--- src/rtl/float_multi_unit.sv ---
// Registered dual-mode 16-bit multiplier: IEEE binary16 multiply (RNE) or
// saturating signed INT16 multiply, selected per cycle, one-cycle latency.
`timescale 1ns/1ps

module float_multi_unit (
    input  logic        clk,
    input  logic        rst_n,
    input  logic        mode,
    input  logic [15:0] input1,
    input  logic [15:0] input2,
    output logic [15:0] result
);

    // ---------------- FP16 operand decode ----------------
    logic [4:0]  w_ea, w_eb;
    logic [9:0]  w_fa, w_fb;
    logic        w_sign;
    logic        w_a_nan, w_b_nan, w_a_inf, w_b_inf, w_a_zero, w_b_zero;
    logic [10:0] w_ma, w_mb;
    logic [4:0]  w_xa, w_xb;

    assign w_ea   = input1[14:10];
    assign w_eb   = input2[14:10];
    assign w_fa   = input1[9:0];
    assign w_fb   = input2[9:0];
    assign w_sign = input1[15] ^ input2[15];

    assign w_a_nan  = (w_ea == 5'h1F) && (w_fa != 10'd0);
    assign w_b_nan  = (w_eb == 5'h1F) && (w_fb != 10'd0);
    assign w_a_inf  = (w_ea == 5'h1F) && (w_fa == 10'd0);
    assign w_b_inf  = (w_eb == 5'h1F) && (w_fb == 10'd0);
    assign w_a_zero = (w_ea == 5'd0)  && (w_fa == 10'd0);
    assign w_b_zero = (w_eb == 5'd0)  && (w_fb == 10'd0);

    // Subnormals carry a zero hidden bit and the same effective exponent as exp=1
    assign w_ma = {(w_ea != 5'd0), w_fa};
    assign w_mb = {(w_eb != 5'd0), w_fb};
    assign w_xa = (w_ea == 5'd0) ? 5'd1 : w_ea;
    assign w_xb = (w_eb == 5'd0) ? 5'd1 : w_eb;

    // ---------------- significand product and normalisation ----------------
    logic [21:0] w_prod;
    logic [4:0]  w_lead;
    logic [21:0] w_norm;
    logic signed [7:0] w_exp;

    assign w_prod = w_ma * w_mb;

    always_comb begin
        w_lead = 5'd0;
        for (int i = 0; i < 22; i++) begin
            if (w_prod[i]) begin
                w_lead = 5'(i);
            end
        end
    end

    // Leading one moved to bit 21; biased exponent = lead + xa + xb - 35
    assign w_norm = w_prod << (5'd21 - w_lead);
    assign w_exp  = $signed({3'b000, w_lead} + {3'b000, w_xa} + {3'b000, w_xb} - 8'd35);

    // ---------------- gradual underflow shift and RNE rounding ----------------
    logic [4:0]  w_shamt;
    logic [47:0] w_wide;
    logic [10:0] w_sig;
    logic        w_guard, w_sticky, w_inc;
    logic [11:0] w_rnd;
    logic signed [7:0] w_exp_fin;
    logic [9:0]  w_mant;

    always_comb begin
        w_shamt = 5'd0;
        if (w_exp < -8'sd24) begin
            w_shamt = 5'd26;
        end else if (w_exp < 8'sd1) begin
            w_shamt = 5'(8'sd1 - w_exp);
        end
    end

    // 26 trailing zeros keep every shifted-out bit visible to the sticky OR
    assign w_wide   = {w_norm, 26'd0} >> w_shamt;
    assign w_sig    = w_wide[47:37];
    assign w_guard  = w_wide[36];
    assign w_sticky = |w_wide[35:0];
    assign w_inc    = w_guard & (w_sticky | w_sig[0]);
    assign w_rnd    = {1'b0, w_sig} + {11'd0, w_inc};

    assign w_exp_fin = w_exp + $signed({7'd0, w_rnd[11]});
    assign w_mant    = w_rnd[11] ? w_rnd[10:1] : w_rnd[9:0];

    logic [15:0] w_fp_result;

    always_comb begin
        w_fp_result = {w_sign, w_exp_fin[4:0], w_mant};
        if (w_a_nan || w_b_nan || (w_a_inf && w_b_zero) || (w_b_inf && w_a_zero)) begin
            w_fp_result = 16'h7E00;
        end else if (w_a_inf || w_b_inf) begin
            w_fp_result = {w_sign, 5'h1F, 10'd0};
        end else if (w_a_zero || w_b_zero) begin
            w_fp_result = {w_sign, 15'd0};
        end else if (w_exp < 8'sd1) begin
            // Hidden-bit position doubles as the exponent LSB: a round-up to
            // 0x400 lands exactly on the smallest normal.
            w_fp_result = {w_sign, 4'd0, w_rnd[10:0]};
        end else if (w_exp_fin > 8'sd30) begin
            w_fp_result = {w_sign, 5'h1F, 10'd0};
        end
    end

    // ---------------- saturating INT16 multiply ----------------
    logic signed [31:0] w_iprod;
    logic [15:0]        w_int_result;

    assign w_iprod = $signed(input1) * $signed(input2);

    always_comb begin
        w_int_result = w_iprod[15:0];
        if (w_iprod > 32'sd32767) begin
            w_int_result = 16'h7FFF;
        end else if (w_iprod < -32'sd32768) begin
            w_int_result = 16'h8000;
        end
    end

    // ---------------- output register ----------------
    logic [15:0] r_result;

    always_ff @(posedge clk or negedge rst_n) begin
        if (!rst_n) begin
            r_result <= 16'h0000;
        end else begin
            r_result <= mode ? w_fp_result : w_int_result;
        end
    end

    assign result = r_result;

endmodule

--- config.mk ---
export PLATFORM = ihp-sg13g2
export DESIGN_NAME = float_multi_unit
export DESIGN_NICKNAME = d
export VERILOG_FILES = /design/src/rtl/float_multi_unit.sv
export SDC_FILE = /design/constraint.sdc
export NUM_CORES = 1
export LEC_CHECK = 0
export BUFFER_PORTS_ARGS = -buffer_cell sg13g2_buf_2
export CORE_ASPECT_RATIO = 0.7
export CORE_MARGIN = 20
export CORE_UTILIZATION = 55
export DETAILED_ROUTE_END_ITERATION = 8
export PLACE_DENSITY = 0.74
export SKIP_CTS_REPAIR_TIMING = 1
export SYNTH_ARGS = -nofsm -noshare
export SYNTH_HDL_FRONTEND = slang
export SYNTH_SLANG_ARGS = --single-unit
--- constraint.sdc ---
create_clock -name clk -period 8.5 [get_ports clk]
set_input_delay 1.7 -clock clk [delete_from_list [all_inputs] [get_ports clk]]
set_output_delay 1.7 -clock clk [all_outputs]
set_load 0.005 [all_outputs]
# Yosys cells after proc, flatten, opt, wreduce, memory -nomap -nowiden
# Cells that the tools add are included.
# Widths: inputs -> output; s select.
word_totals:
  latchBits: 0
  wordCells: 78
  ramBits: 0
  register_bits: 16
  output_inout_bits: 16
  in_bits: 35
  mem_bits_ro: 0
  n_memories: 0
op_classes:
  order_cmp: 5
  eq_ne: 2
  reduce_logical: 22
  shifts: 2
  n_div: 0
  mux: 34
  mul: 2
  addsub: 7
  bitwise_logic: 3
ops:
  columns: ["operator", "n"]
  rows:
  - ["$mux 5", 23]
  - ["$mux 16", 4]
  - ["$mux 15", 4]
  - ["$shr 48x5->48", 1]
  - ["$reduce_or 36->1", 1]
  - ["$gt 32x16->1 const B", 1]
  - ["$lt 32x16->1 const B", 1]
  - ["$mul 16x16->32", 1]
  - ["$mul 11x11->22", 1]
  - ["$shl 22x5->22", 1]
  - ["$logic_not 10->1", 2]
  - ["$reduce_bool 10->1", 2]
  - ["$add 11x1->12", 1]
  - ["$eq 5x5->1 const B", 2]
  - ["$logic_not 5->1", 2]
  - ["$mux 10", 1]
  - ["$reduce_bool 5->1", 2]
  - ["$add 8x2->8", 1]
  - ["$gt 8x6->1 const B", 1]
  - ["$logic_and 1x1->1", 8]
  - ["$lt 8x2->1 const B", 1]
  - ["$lt 8x6->1 const B", 1]
  - ["$sub 7x6->8 const B", 1]
  - ["$add 6x5->7", 1]
  - ["other kinds (9)", 13]

# Longest topological paths before layout
# Gate-level depths: netlist (run 1).
depth:
  depth_word: 42
  depth_mapped: 56

# Worst setup path after synthesis (run 1)
# No wires, ideal clock.
synth_path:
  path_kind: "input-to-reg"
  from: "in input1[2]"
  to: "reg r_result[14], in the netlist result[14]"
  setup_time_ns: 0.133
  setup_slack_ns: 1.089
  required_time_ns: 8.367
  path_stages: 47
  arrival_time_ns: 7.278
  cell_sequence: "buf_4 nand2_1 xnor2_1 xnor2_1 xnor2_1 xor2_1 buf_4 mux2_1 nor4_1 a221oi_1 or3_1 buf_1 a22oi_1 nor4_1 a221oi_1 buf_2 mux2_1 a221oi_1 [11 not listed] a21o_1 buf_8 nor3_2 a21o_2 buf_8 mux4_1 a22oi_1 and4_1 nand4_1 or3_1 a22oi_1 buf_2 nor4_2 o21ai_1 buf_4 and2_1 buf_4 a221oi_1"
synth_via:
  elab_chain_len: 40
  word_cells_on_any_way: 61
  cone_classes: "add/sub (7); mul (2); order compare (5); shift (2); mux (30); bitwise (2); reduce/logical (13)"
synth_lines:
  columns: ["element", "line", "rtl"]
  rows:
  - ["start: declaration", "9", "input logic [15:0] input1,"]
  - ["$mul 11x11->22", "47", "assign w_prod = w_ma * w_mb;"]
  - ["$mux 2", "52", "if (w_prod[i]) begin"]
  - ["$mux 5 (19 in series)", "52", null]
  - ["$add 5x5->6", "60", "assign w_exp = $signed({3'b000, w_lead} + {3'b000, w_xa} + {3'b000, w_xb} - 8'd35);"]
  - ["$add 6x5->7", "60", null]
  - ["$sub 7x6->8", "60", null]
  - ["$lt 8x2->1 or $sub 2x5->5 (tied branches)", "75, 101, 76", null]
  - ["$mux 5", "75", "end else if (w_exp < 8'sd1) begin"]
  - ["[6 not listed]", null, null]
  - ["$add 8x2->8", "88", "assign w_exp_fin = w_exp + $signed({7'd0, w_rnd[11]});"]
  - ["$gt 8x6->1", "105", "end else if (w_exp_fin > 8'sd30) begin"]
  - ["$mux 15", "105", null]
  - ["$mux 15", "101", "end else if (w_exp < 8'sd1) begin"]
  - ["$mux 15", "99", "end else if (w_a_zero || w_b_zero) begin"]
  - ["$mux 15", "97", "end else if (w_a_inf || w_b_inf) begin"]
  - ["$mux 16", "95", "if (w_a_nan || w_b_nan || (w_a_inf && w_b_zero) || (w_b_inf && w_a_zero)) begin"]
  - ["$mux 16 (*)", "132", "r_result <= mode ? w_fp_result : w_int_result;"]
  - ["end signal: assignment", "132", null]
  - ["end: declaration", "126", "logic [15:0] r_result;"]
# Mark *: on every way between the ends. The rest lies on a longest branch, timed or not.

# Final worst setup path (run 1)
layout_path:
  from: "in input2[6]"
  to: "reg r_result[7], in the netlist result[7]"
layout_via:
  elab_chain_len: 36
  word_cells_on_any_way: 58
  cone_classes: "add/sub (7); mul (2); order compare (5); shift (2); mux (27); bitwise (2); reduce/logical (13)"
layout_lines:
  columns: ["element", "line", "rtl"]
  rows:
  - ["start: declaration", "10", "input logic [15:0] input2,"]
  - ["$mul 11x11->22", "47", null]
  - ["$mux 5 (16 in series)", "52", null]
  - ["$add 5x5->6", "60", null]
  - ["$add 6x5->7", "60", null]
  - ["$sub 7x6->8", "60", null]
  - ["$lt 8x2->1 or $sub 2x5->5 (tied branches)", "75, 101, 76", null]
  - ["$mux 5", "75", null]
  - ["$mux 5", "73", "if (w_exp < -8'sd24) begin"]
  - ["[5 not listed]", null, null]
  - ["$add 8x2->8", "88", null]
  - ["$gt 8x6->1", "105", null]
  - ["$mux 15", "105", null]
  - ["$mux 15", "101", null]
  - ["$mux 15", "99", null]
  - ["$mux 15", "97", null]
  - ["$mux 16", "95", null]
  - ["$mux 16 (*)", "132", null]
# Marked as above.

==> flow_summary.toml, run 1 <==
[sta]
finalSetupViolations = 0
hold_viol = 0
finalCritPeriodShare_pct = 96.6
fin_setup_tns_ns = 0
max_freq_mhz = 122
hold_ws_ns = 1.74
finalMaxSlewViolations = 0
fin_crit_ns = 8.21
drv_fanout = 0
slew_headroom_pct = 77.5
worst_pin_slew_ns = 0.564

[drt]
num_vias = 28901
ant_nets = 0
vias_per_cell = 6.67
wire_per_inst_um = 25.5
routed_wl_um = 110000
dr.pass1.iters = 5
drc_errors = 0
drt_iter0_markers = 1758

[synth]
synth_common_cells = "nand2_1, xnor2_1, o21ai_1, nor2_1, buf_1"
yosysTopAreaCell = "xnor2_1"
synth-xor-area-share_pct = 24.6
synth_top_cells_by_area = "xnor2_1, nand2_1, o21ai_1, xor2_1, nor2_1"
ys_types = 39
synthMuxAreaShare_pct = 3.93
syn_nets = 4315
ys.flop_type = "dfrbpq_1"
synth-seq-cells = 16
synth_seq_area_share_pct = 1.76
yosysTopAreaCellShare_pct = 16.8
synthMostInstantiatedCell = "nand2_1"
yosys.area_share.simple_pct = 34.0
syn_inst = 4280
ys_warn_count = 1
synth_compound_area_share_pct = 23.7
syn-cell-area_um2 = 44500
avgSynthCellArea_um2 = 10.4
synth_comb_area_leader = "simple AND/OR/NAND/NOR gates"

[die]
die-width_um = 380
coreArea_um2 = 79500
num_io_pins = 51
die_h_um = 278
tap_cells = 0
start_util_pct = 55.9
rows = 62
die_area_um2 = 106000

[placement]
hpwl_um = 93500
gp_congestion = 0.555
io_buffer_count = 50
dp.cells = 4228

[clocking]
clkSinkCount = 16
cts_buffer_depth = 2
cts_tree = "built"
htreeDepth = 2
clk_pin_slew_ns = 0.02
root_buffer = "buf_16"
cts_buffers = 5

[critical_path]
path_common_cell = "buf_2"
worst-path-stages = 46
endpoint = "result[7]"
crit_slowest_cell = "a221oi_1"
critPathLaunch = "input2[6]"
critPathKind = "input port to flip-flop"
end_kind = "flip-flop"
slowest_delay_ns = 0.29
cp.required_ns = 8.51
cp_num_buf_inv = 13
cpLargestDelayFamily = "compound AO/OA/AOI/OAI gates"
crit_fanout = 8
arrival_ns = 8.22
worstSetupStartpointType = "input port"

[grt]
grt_max_degree = 9
antenna_found_initial = 0
grt_overflow = 0
grt_pass1_vias = 27366
grtUsageTotal_pct = 12.9
grt_first_pass_wirelength_um = 169000

[final_layout]
largest_reg_flops = 16
nFillCells = 4882
layout.cells.non_filler = 4335
num_antenna_cells = 0
finalNetCount = 4372
drive_gt1_share_pct = 4.71
area_growth_pct = 0.179

[run]
max_cap_violations = 0

[status]
status = "finished clean"

[min_path]
min_path_type = "input port to asynchronous set/reset pin"
-- layer usage --
metal | part of all wire, % | vias up | wire length (um) | track usage, %
Metal1 | - | 14431 | - | -
Metal2 | 44 | 13280 | 48600 | 27.4
Metal3 | 49 | 1125 | 54400 | 23.5
Metal4 | 5.7 | 65 | 6340 | 0.489
Metal5 | 0.94 | - | 1040 | 0.330
-- placed cells by master (no fill, tap or decap), types with 8 or more instances in the layout --
| master | count |
|---|---|
| nand2_1 | 594 |
| xnor2_1 | 516 |
| o21ai_1 | 431 |
| buf_1 | 406 |
| nor2_1 | 353 |
| a21oi_1 | 266 |
| xor2_1 | 237 |
| inv_1 | 134 |
| and2_1 | 127 |
| nand3_1 | 121 |
| buf_2 | 119 |
| a21o_1 | 116 |
| nand2b_1 | 99 |
| a22oi_1 | 96 |
| a221oi_1 | 95 |
| nor3_1 | 90 |
| or2_1 | 88 |
| nand4_1 | 73 |
| mux2_1 | 70 |
| nor2b_1 | 47 |
| nor4_1 | 33 |
| or3_1 | 27 |
| and3_1 | 25 |
| a21oi_2 | 22 |
| nand3b_1 | 22 |
| and4_1 | 22 |
| dfrbpq_1 | 16 |
| or4_1 | 15 |
| nand2_2 | 13 |
| mux4_1 | 12 |
| nor4_2 | 8 |
-- stage by stage --
stage | instance area (um^2) | utilization, % | setup WS, ns
after floorplan | 44500 | - | 1.09
after global placement | 43300 | 54.4 | 0.116
after detailed placement | 43300 | 54.4 | -0.111
after CTS | 43500 | 54.7 | -0.0142
after global routing | 44500 | 56.0 | -0.0856
final | 44500 | 56.0 | 0.291
-- kinds of logic after synthesis --
| family | Yosys count |
|---|---|
| mux | 83 |
| buf+inv | 623 |
| flops | 16 |
| simple gates | 1775 |
| xor+xnor | 753 |
| compound gates | 1030 |
-- cell type report --
type | count | area (um^2) | share of cell area (%)
clock buffer | 5 | 227 | 0.509
sequential | 16 | 784 | 1.76
timing repair buffer | 537 | 4250 | 9.55
inverter | 136 | 744 | 1.67
multi-input combinational | 3641 | 38500 | 86.5
-- worst min path at each step --
| stage | from | to | slack (ns) | cells after the start |
|---|---|---|---|---|
| final | rst_n | result[2] | 1.74 | 1 |
| after floorplan | rst_n | result[0] | 1.80 | 0 |
| after CTS | rst_n | result[2] | 1.74 | 1 |
| after global placement | rst_n | result[2] | 1.88 | 1 |
| after global routing | rst_n | result[2] | 1.74 | 1 |
| after detailed placement | rst_n | result[2] | 1.87 | 1 |
Power of run 1 is not shown: default switching activity piles up to over one toggle a cycle in this logic, so the estimate is an artifact.
==> inputs of run 2 (changes only) <==
--- a/config.mk
+++ b/config.mk
@@ -9,6 +9,7 @@
 export CORE_ASPECT_RATIO = 0.7
 export CORE_MARGIN = 20
 export CORE_UTILIZATION = 55
+export CTS_BUF_LIST = sg13g2_buf_8 sg13g2_buf_16
 export DETAILED_ROUTE_END_ITERATION = 8
 export PLACE_DENSITY = 0.74
 export SKIP_CTS_REPAIR_TIMING = 1
==> constraint.sdc (replaced) <==
create_clock -name clk -period 8.5 [get_ports clk]
set_input_delay 0.425 -clock clk [delete_from_list [all_inputs] [get_ports clk]]
set_output_delay 0.425 -clock clk [all_outputs]
set_load 0.005 [all_outputs]
==> flow_summary.toml, run 2 (synthesis results as in run 1) <==
[status]
status = "finished clean"

[drt]
drc_errors = 0
vias_per_cell = 6.88
dr.pass1.iters = 7
ant_nets = 0
drt_iter0_markers = 1859
routed_wl_um = 108000
wire_per_inst_um = 26.4
num_vias = 28207

[clocking]
htreeDepth = 2
cts_buffer_depth = 2
clk_pin_slew_ns = 0.02
cts_tree = "built"
root_buffer = "buf_16"
cts_buffers = 5
clkSinkCount = 16

[placement]
hpwl_um = 91300
gp_congestion = 0.560
io_buffer_count = 50

[sta]
slew_headroom_pct = 70.4
worst_pin_slew_ns = 0.742
max_freq_mhz = 124
rsz0062_at_grt = "false"
fin_setup_tns_ns = 0
finalCritPeriodShare_pct = 94.5
hold_viol = 0
finalSetupViolations = 0
drv_fanout = 0
fin_crit_ns = 8.03
finalMaxSlewViolations = 0

[final_layout]
largest_reg_flops = 16
multi_input_area_um2 = 38400
num_antenna_cells = 0
finalNetCount = 4137
drive_gt1_share_pct = 2.41
nFillCells = 5031
seqCellArea_um2 = 784
area_growth_pct = -4.55
mostFrequentLayoutCell = "nand2_1"
final_cell_mix = "nand2_1, xnor2_1, o21ai_1"

[die]
die-width_um = 380
rows = 62
die_h_um = 278
num_io_pins = 51
tap_cells = 0
coreArea_um2 = 79500
start_util_pct = 55.9
die_area_um2 = 106000

[grt]
grt_pass1_vias = 26932
grtUsageTotal_pct = 12.8
grt_first_pass_wirelength_um = 168000
grt_overflow = 0
antenna_found_initial = 0
grt_max_degree = 9

[critical_path]
worstSetupStartpointType = "input port"
end_kind = "flip-flop"
arrival_ns = 8.05
slowest_delay_ns = 0.49
crit_fanout = 8
path_common_cell = "buf_1"
crit_slowest_cell = "nor4_1"
cp.required_ns = 8.51
critPathKind = "input port to flip-flop"

[run]
max_cap_violations = 0

[min_path]
min_path_type = "input port to asynchronous set/reset pin"
-- run 2: cell count changes in the layout (fill, tap and decap cells not counted), moves of 5 or more --
cell / before / now
nand2_2: 13 / 5
a21oi_2: 22 / 11
buf_4: 6 / 1
nor4_2: 8 / 3
a21oi_1: 266 / 277
nor4_1: 33 / 38
nand2_1: 594 / 602
buf_2: 119 / 57
buf_1: 406 / 242
-- run 2: final cells by class --
type,count,area share [%]
Sequential cell,16,1.85
Timing Repair Buffer,302,5.50
Inverter,136,1.75
Clock buffer,5,0.534
Multi-Input combinational cell,3641,90.4
-- run 2: worst paths after layout --
kind	from	to	slack, ns	cells past startpoint
worst max-delay path	input2[8]	result[8]	0.47	40
worst min-delay path	rst_n	result[8]	0.49	1
max in group asynchronous	rst_n	result[13]	7.74	2
min in group clk	mode	result[15]	0.55	3
-- run 2: through the flow --
stage	worst slack, ns	instances	utilization, %	instance area [um^2]	hold WS, ns
2_1_floorplan	2.36	4280	-	44500	0.522
3_3_place_gp	0.672	4078	52.9	42000	0.632
3_5_place_dp	0.434	4078	52.9	42000	0.632
4_1_cts	0.537	4083	53.2	42300	0.492
5_1_grt	0.0185	4100	53.4	42400	0.496
6_report	0.465	4100	53.4	42400	0.493
-- run 2: critical path, delay by kind of cell --
kind	cells	cell delay [ns]
AO/OA/AOI/OAI	12	2.12
XOR/XNOR	4	0.77
buffers and inverters	6	1.12
AND/OR/NAND/NOR	15	3.09
multiplexers	3	0.50
-- run 2: per-layer routing --
metal   wire length (um)  track usage, %  up-vias
Metal2             47100            27.3    13016
Metal5               803           0.223        -
Metal4              6440           0.253       63
Metal3             53800            23.5     1171
Metal1                 -               -    13957
Power of run 2 is left out for the same reason.
==> inputs of run 3 (changes only) <==
--- a/config.mk
+++ b/config.mk
@@ -8,10 +8,10 @@
 export BUFFER_PORTS_ARGS = -buffer_cell sg13g2_buf_2
 export CORE_ASPECT_RATIO = 0.7
 export CORE_MARGIN = 20
-export CORE_UTILIZATION = 55
+export CORE_UTILIZATION = 45
 export CTS_BUF_LIST = sg13g2_buf_8 sg13g2_buf_16
 export DETAILED_ROUTE_END_ITERATION = 8
-export PLACE_DENSITY = 0.74
+export PLACE_DENSITY = 0.63
 export SKIP_CTS_REPAIR_TIMING = 1
 export SYNTH_ARGS = -nofsm -noshare
 export SYNTH_HDL_FRONTEND = slang
==> flow_summary.toml, run 3 (synthesis results as in run 1) <==
[status]
status = "finished clean"

[die]
die-width_um = 416
coreArea_um2 = 96500
die_h_um = 303
rows = 68
num_io_pins = 51
start_util_pct = 46.1
tap_cells = 0
die_area_um2 = 126000

[grt]
grt_max_degree = 9
grt_first_pass_wirelength_um = 169000
grt_pass1_vias = 26950
grt_overflow = 0
grtUsageTotal_pct = 10.8
antenna_found_initial = 0

[placement]
io_buffer_count = 50
hpwl_um = 94500
gp_congestion = 0.534
pre_cts_ws_ns = 0.273
dp.cells = 4096
place_area_um2 = 42200

[final_layout]
nFillCells = 6466
final_cell_mix = "nand2_1, xnor2_1, o21ai_1"
largest_reg_flops = 16
drive_gt1_share_pct = 2.34
fin_area_um2 = 42400
finalNetCount = 4142
layout.cells.non_filler = 4105
mostFrequentLayoutCell = "nand2_1"
area_growth_pct = -4.55
num_antenna_cells = 0

[drt]
dr.pass1.iters = 5
num_vias = 27594
ant_nets = 0
wire_per_inst_um = 26.7
drc_errors = 0
routed_wl_um = 110000
vias_per_cell = 6.72
drt_iter0_markers = 1741

[clocking]
cts_buffer_depth = 2
clk_pin_slew_ns = 0.02
cts_tree = "built"
clkSinkCount = 16
htreeDepth = 2
root_buffer = "buf_16"
cts_buffers = 5

[critical_path]
crit_fanout = 8
worstSetupStartpointType = "input port"
critPathKind = "input port to flip-flop"
crit_slowest_cell = "a221oi_1"
cp_num_buf_inv = 7
arrival_ns = 8.04
path_common_cell = "buf_1"
cpLargestDelayFamily = "compound AO/OA/AOI/OAI gates"
cp.required_ns = 8.50
end_kind = "flip-flop"
slowest_delay_ns = 0.33

[sta]
max_freq_mhz = 124
finalCritPeriodShare_pct = 94.5
hold_viol = 0
fin_setup_tns_ns = 0
finalSetupViolations = 0
worst_pin_slew_ns = 0.632
fin_crit_ns = 8.04
drv_fanout = 0
rsz0062_at_grt = "false"
finalMaxSlewViolations = 0
slew_headroom_pct = 74.8
layout_setup_ws_ns = 0.463

[min_path]
min_path_type = "input port to asynchronous set/reset pin"

[run]
max_cap_violations = 0
run 3: through the flow:
step / utilization, % / hold slack, ns
after floorplan: - / 0.522
after global placement: 43.7 / 0.622
after detailed placement: 43.7 / 0.615
after CTS: 43.9 / 0.483
after global routing: 44.0 / 0.480
final: 44.0 / 0.484
run 3: area by class of cell:
class,instances,area [um^2],share of cell area (%)
Multi-Input combinational cell,3641,38400,90.4
Clock buffer,5,227,0.534
Sequential cell,16,784,1.85
Timing Repair Buffer,307,2340,5.50
Inverter,136,744,1.75
run 3: path summary, 6_finish.rpt:
kind / from / to / cells past startpoint
setup / recovery: input2[2] / result[1] / 40
max in group asynchronous: rst_n / result[13] / 2
min in group clk: mode / result[15] / 3
hold / removal: rst_n / result[8] / 1
run 3: layer usage:
layer / vias to the layer above / global-route usage [%] / routed length (um)
Metal5: - / 0.175 / 606
Metal4: 33 / 0.231 / 4920
Metal3: 855 / 20.8 / 56600
Metal2: 12735 / 22.0 / 47600
Metal1: 13971 / - / -
Power of run 3 is left out for the same reason.
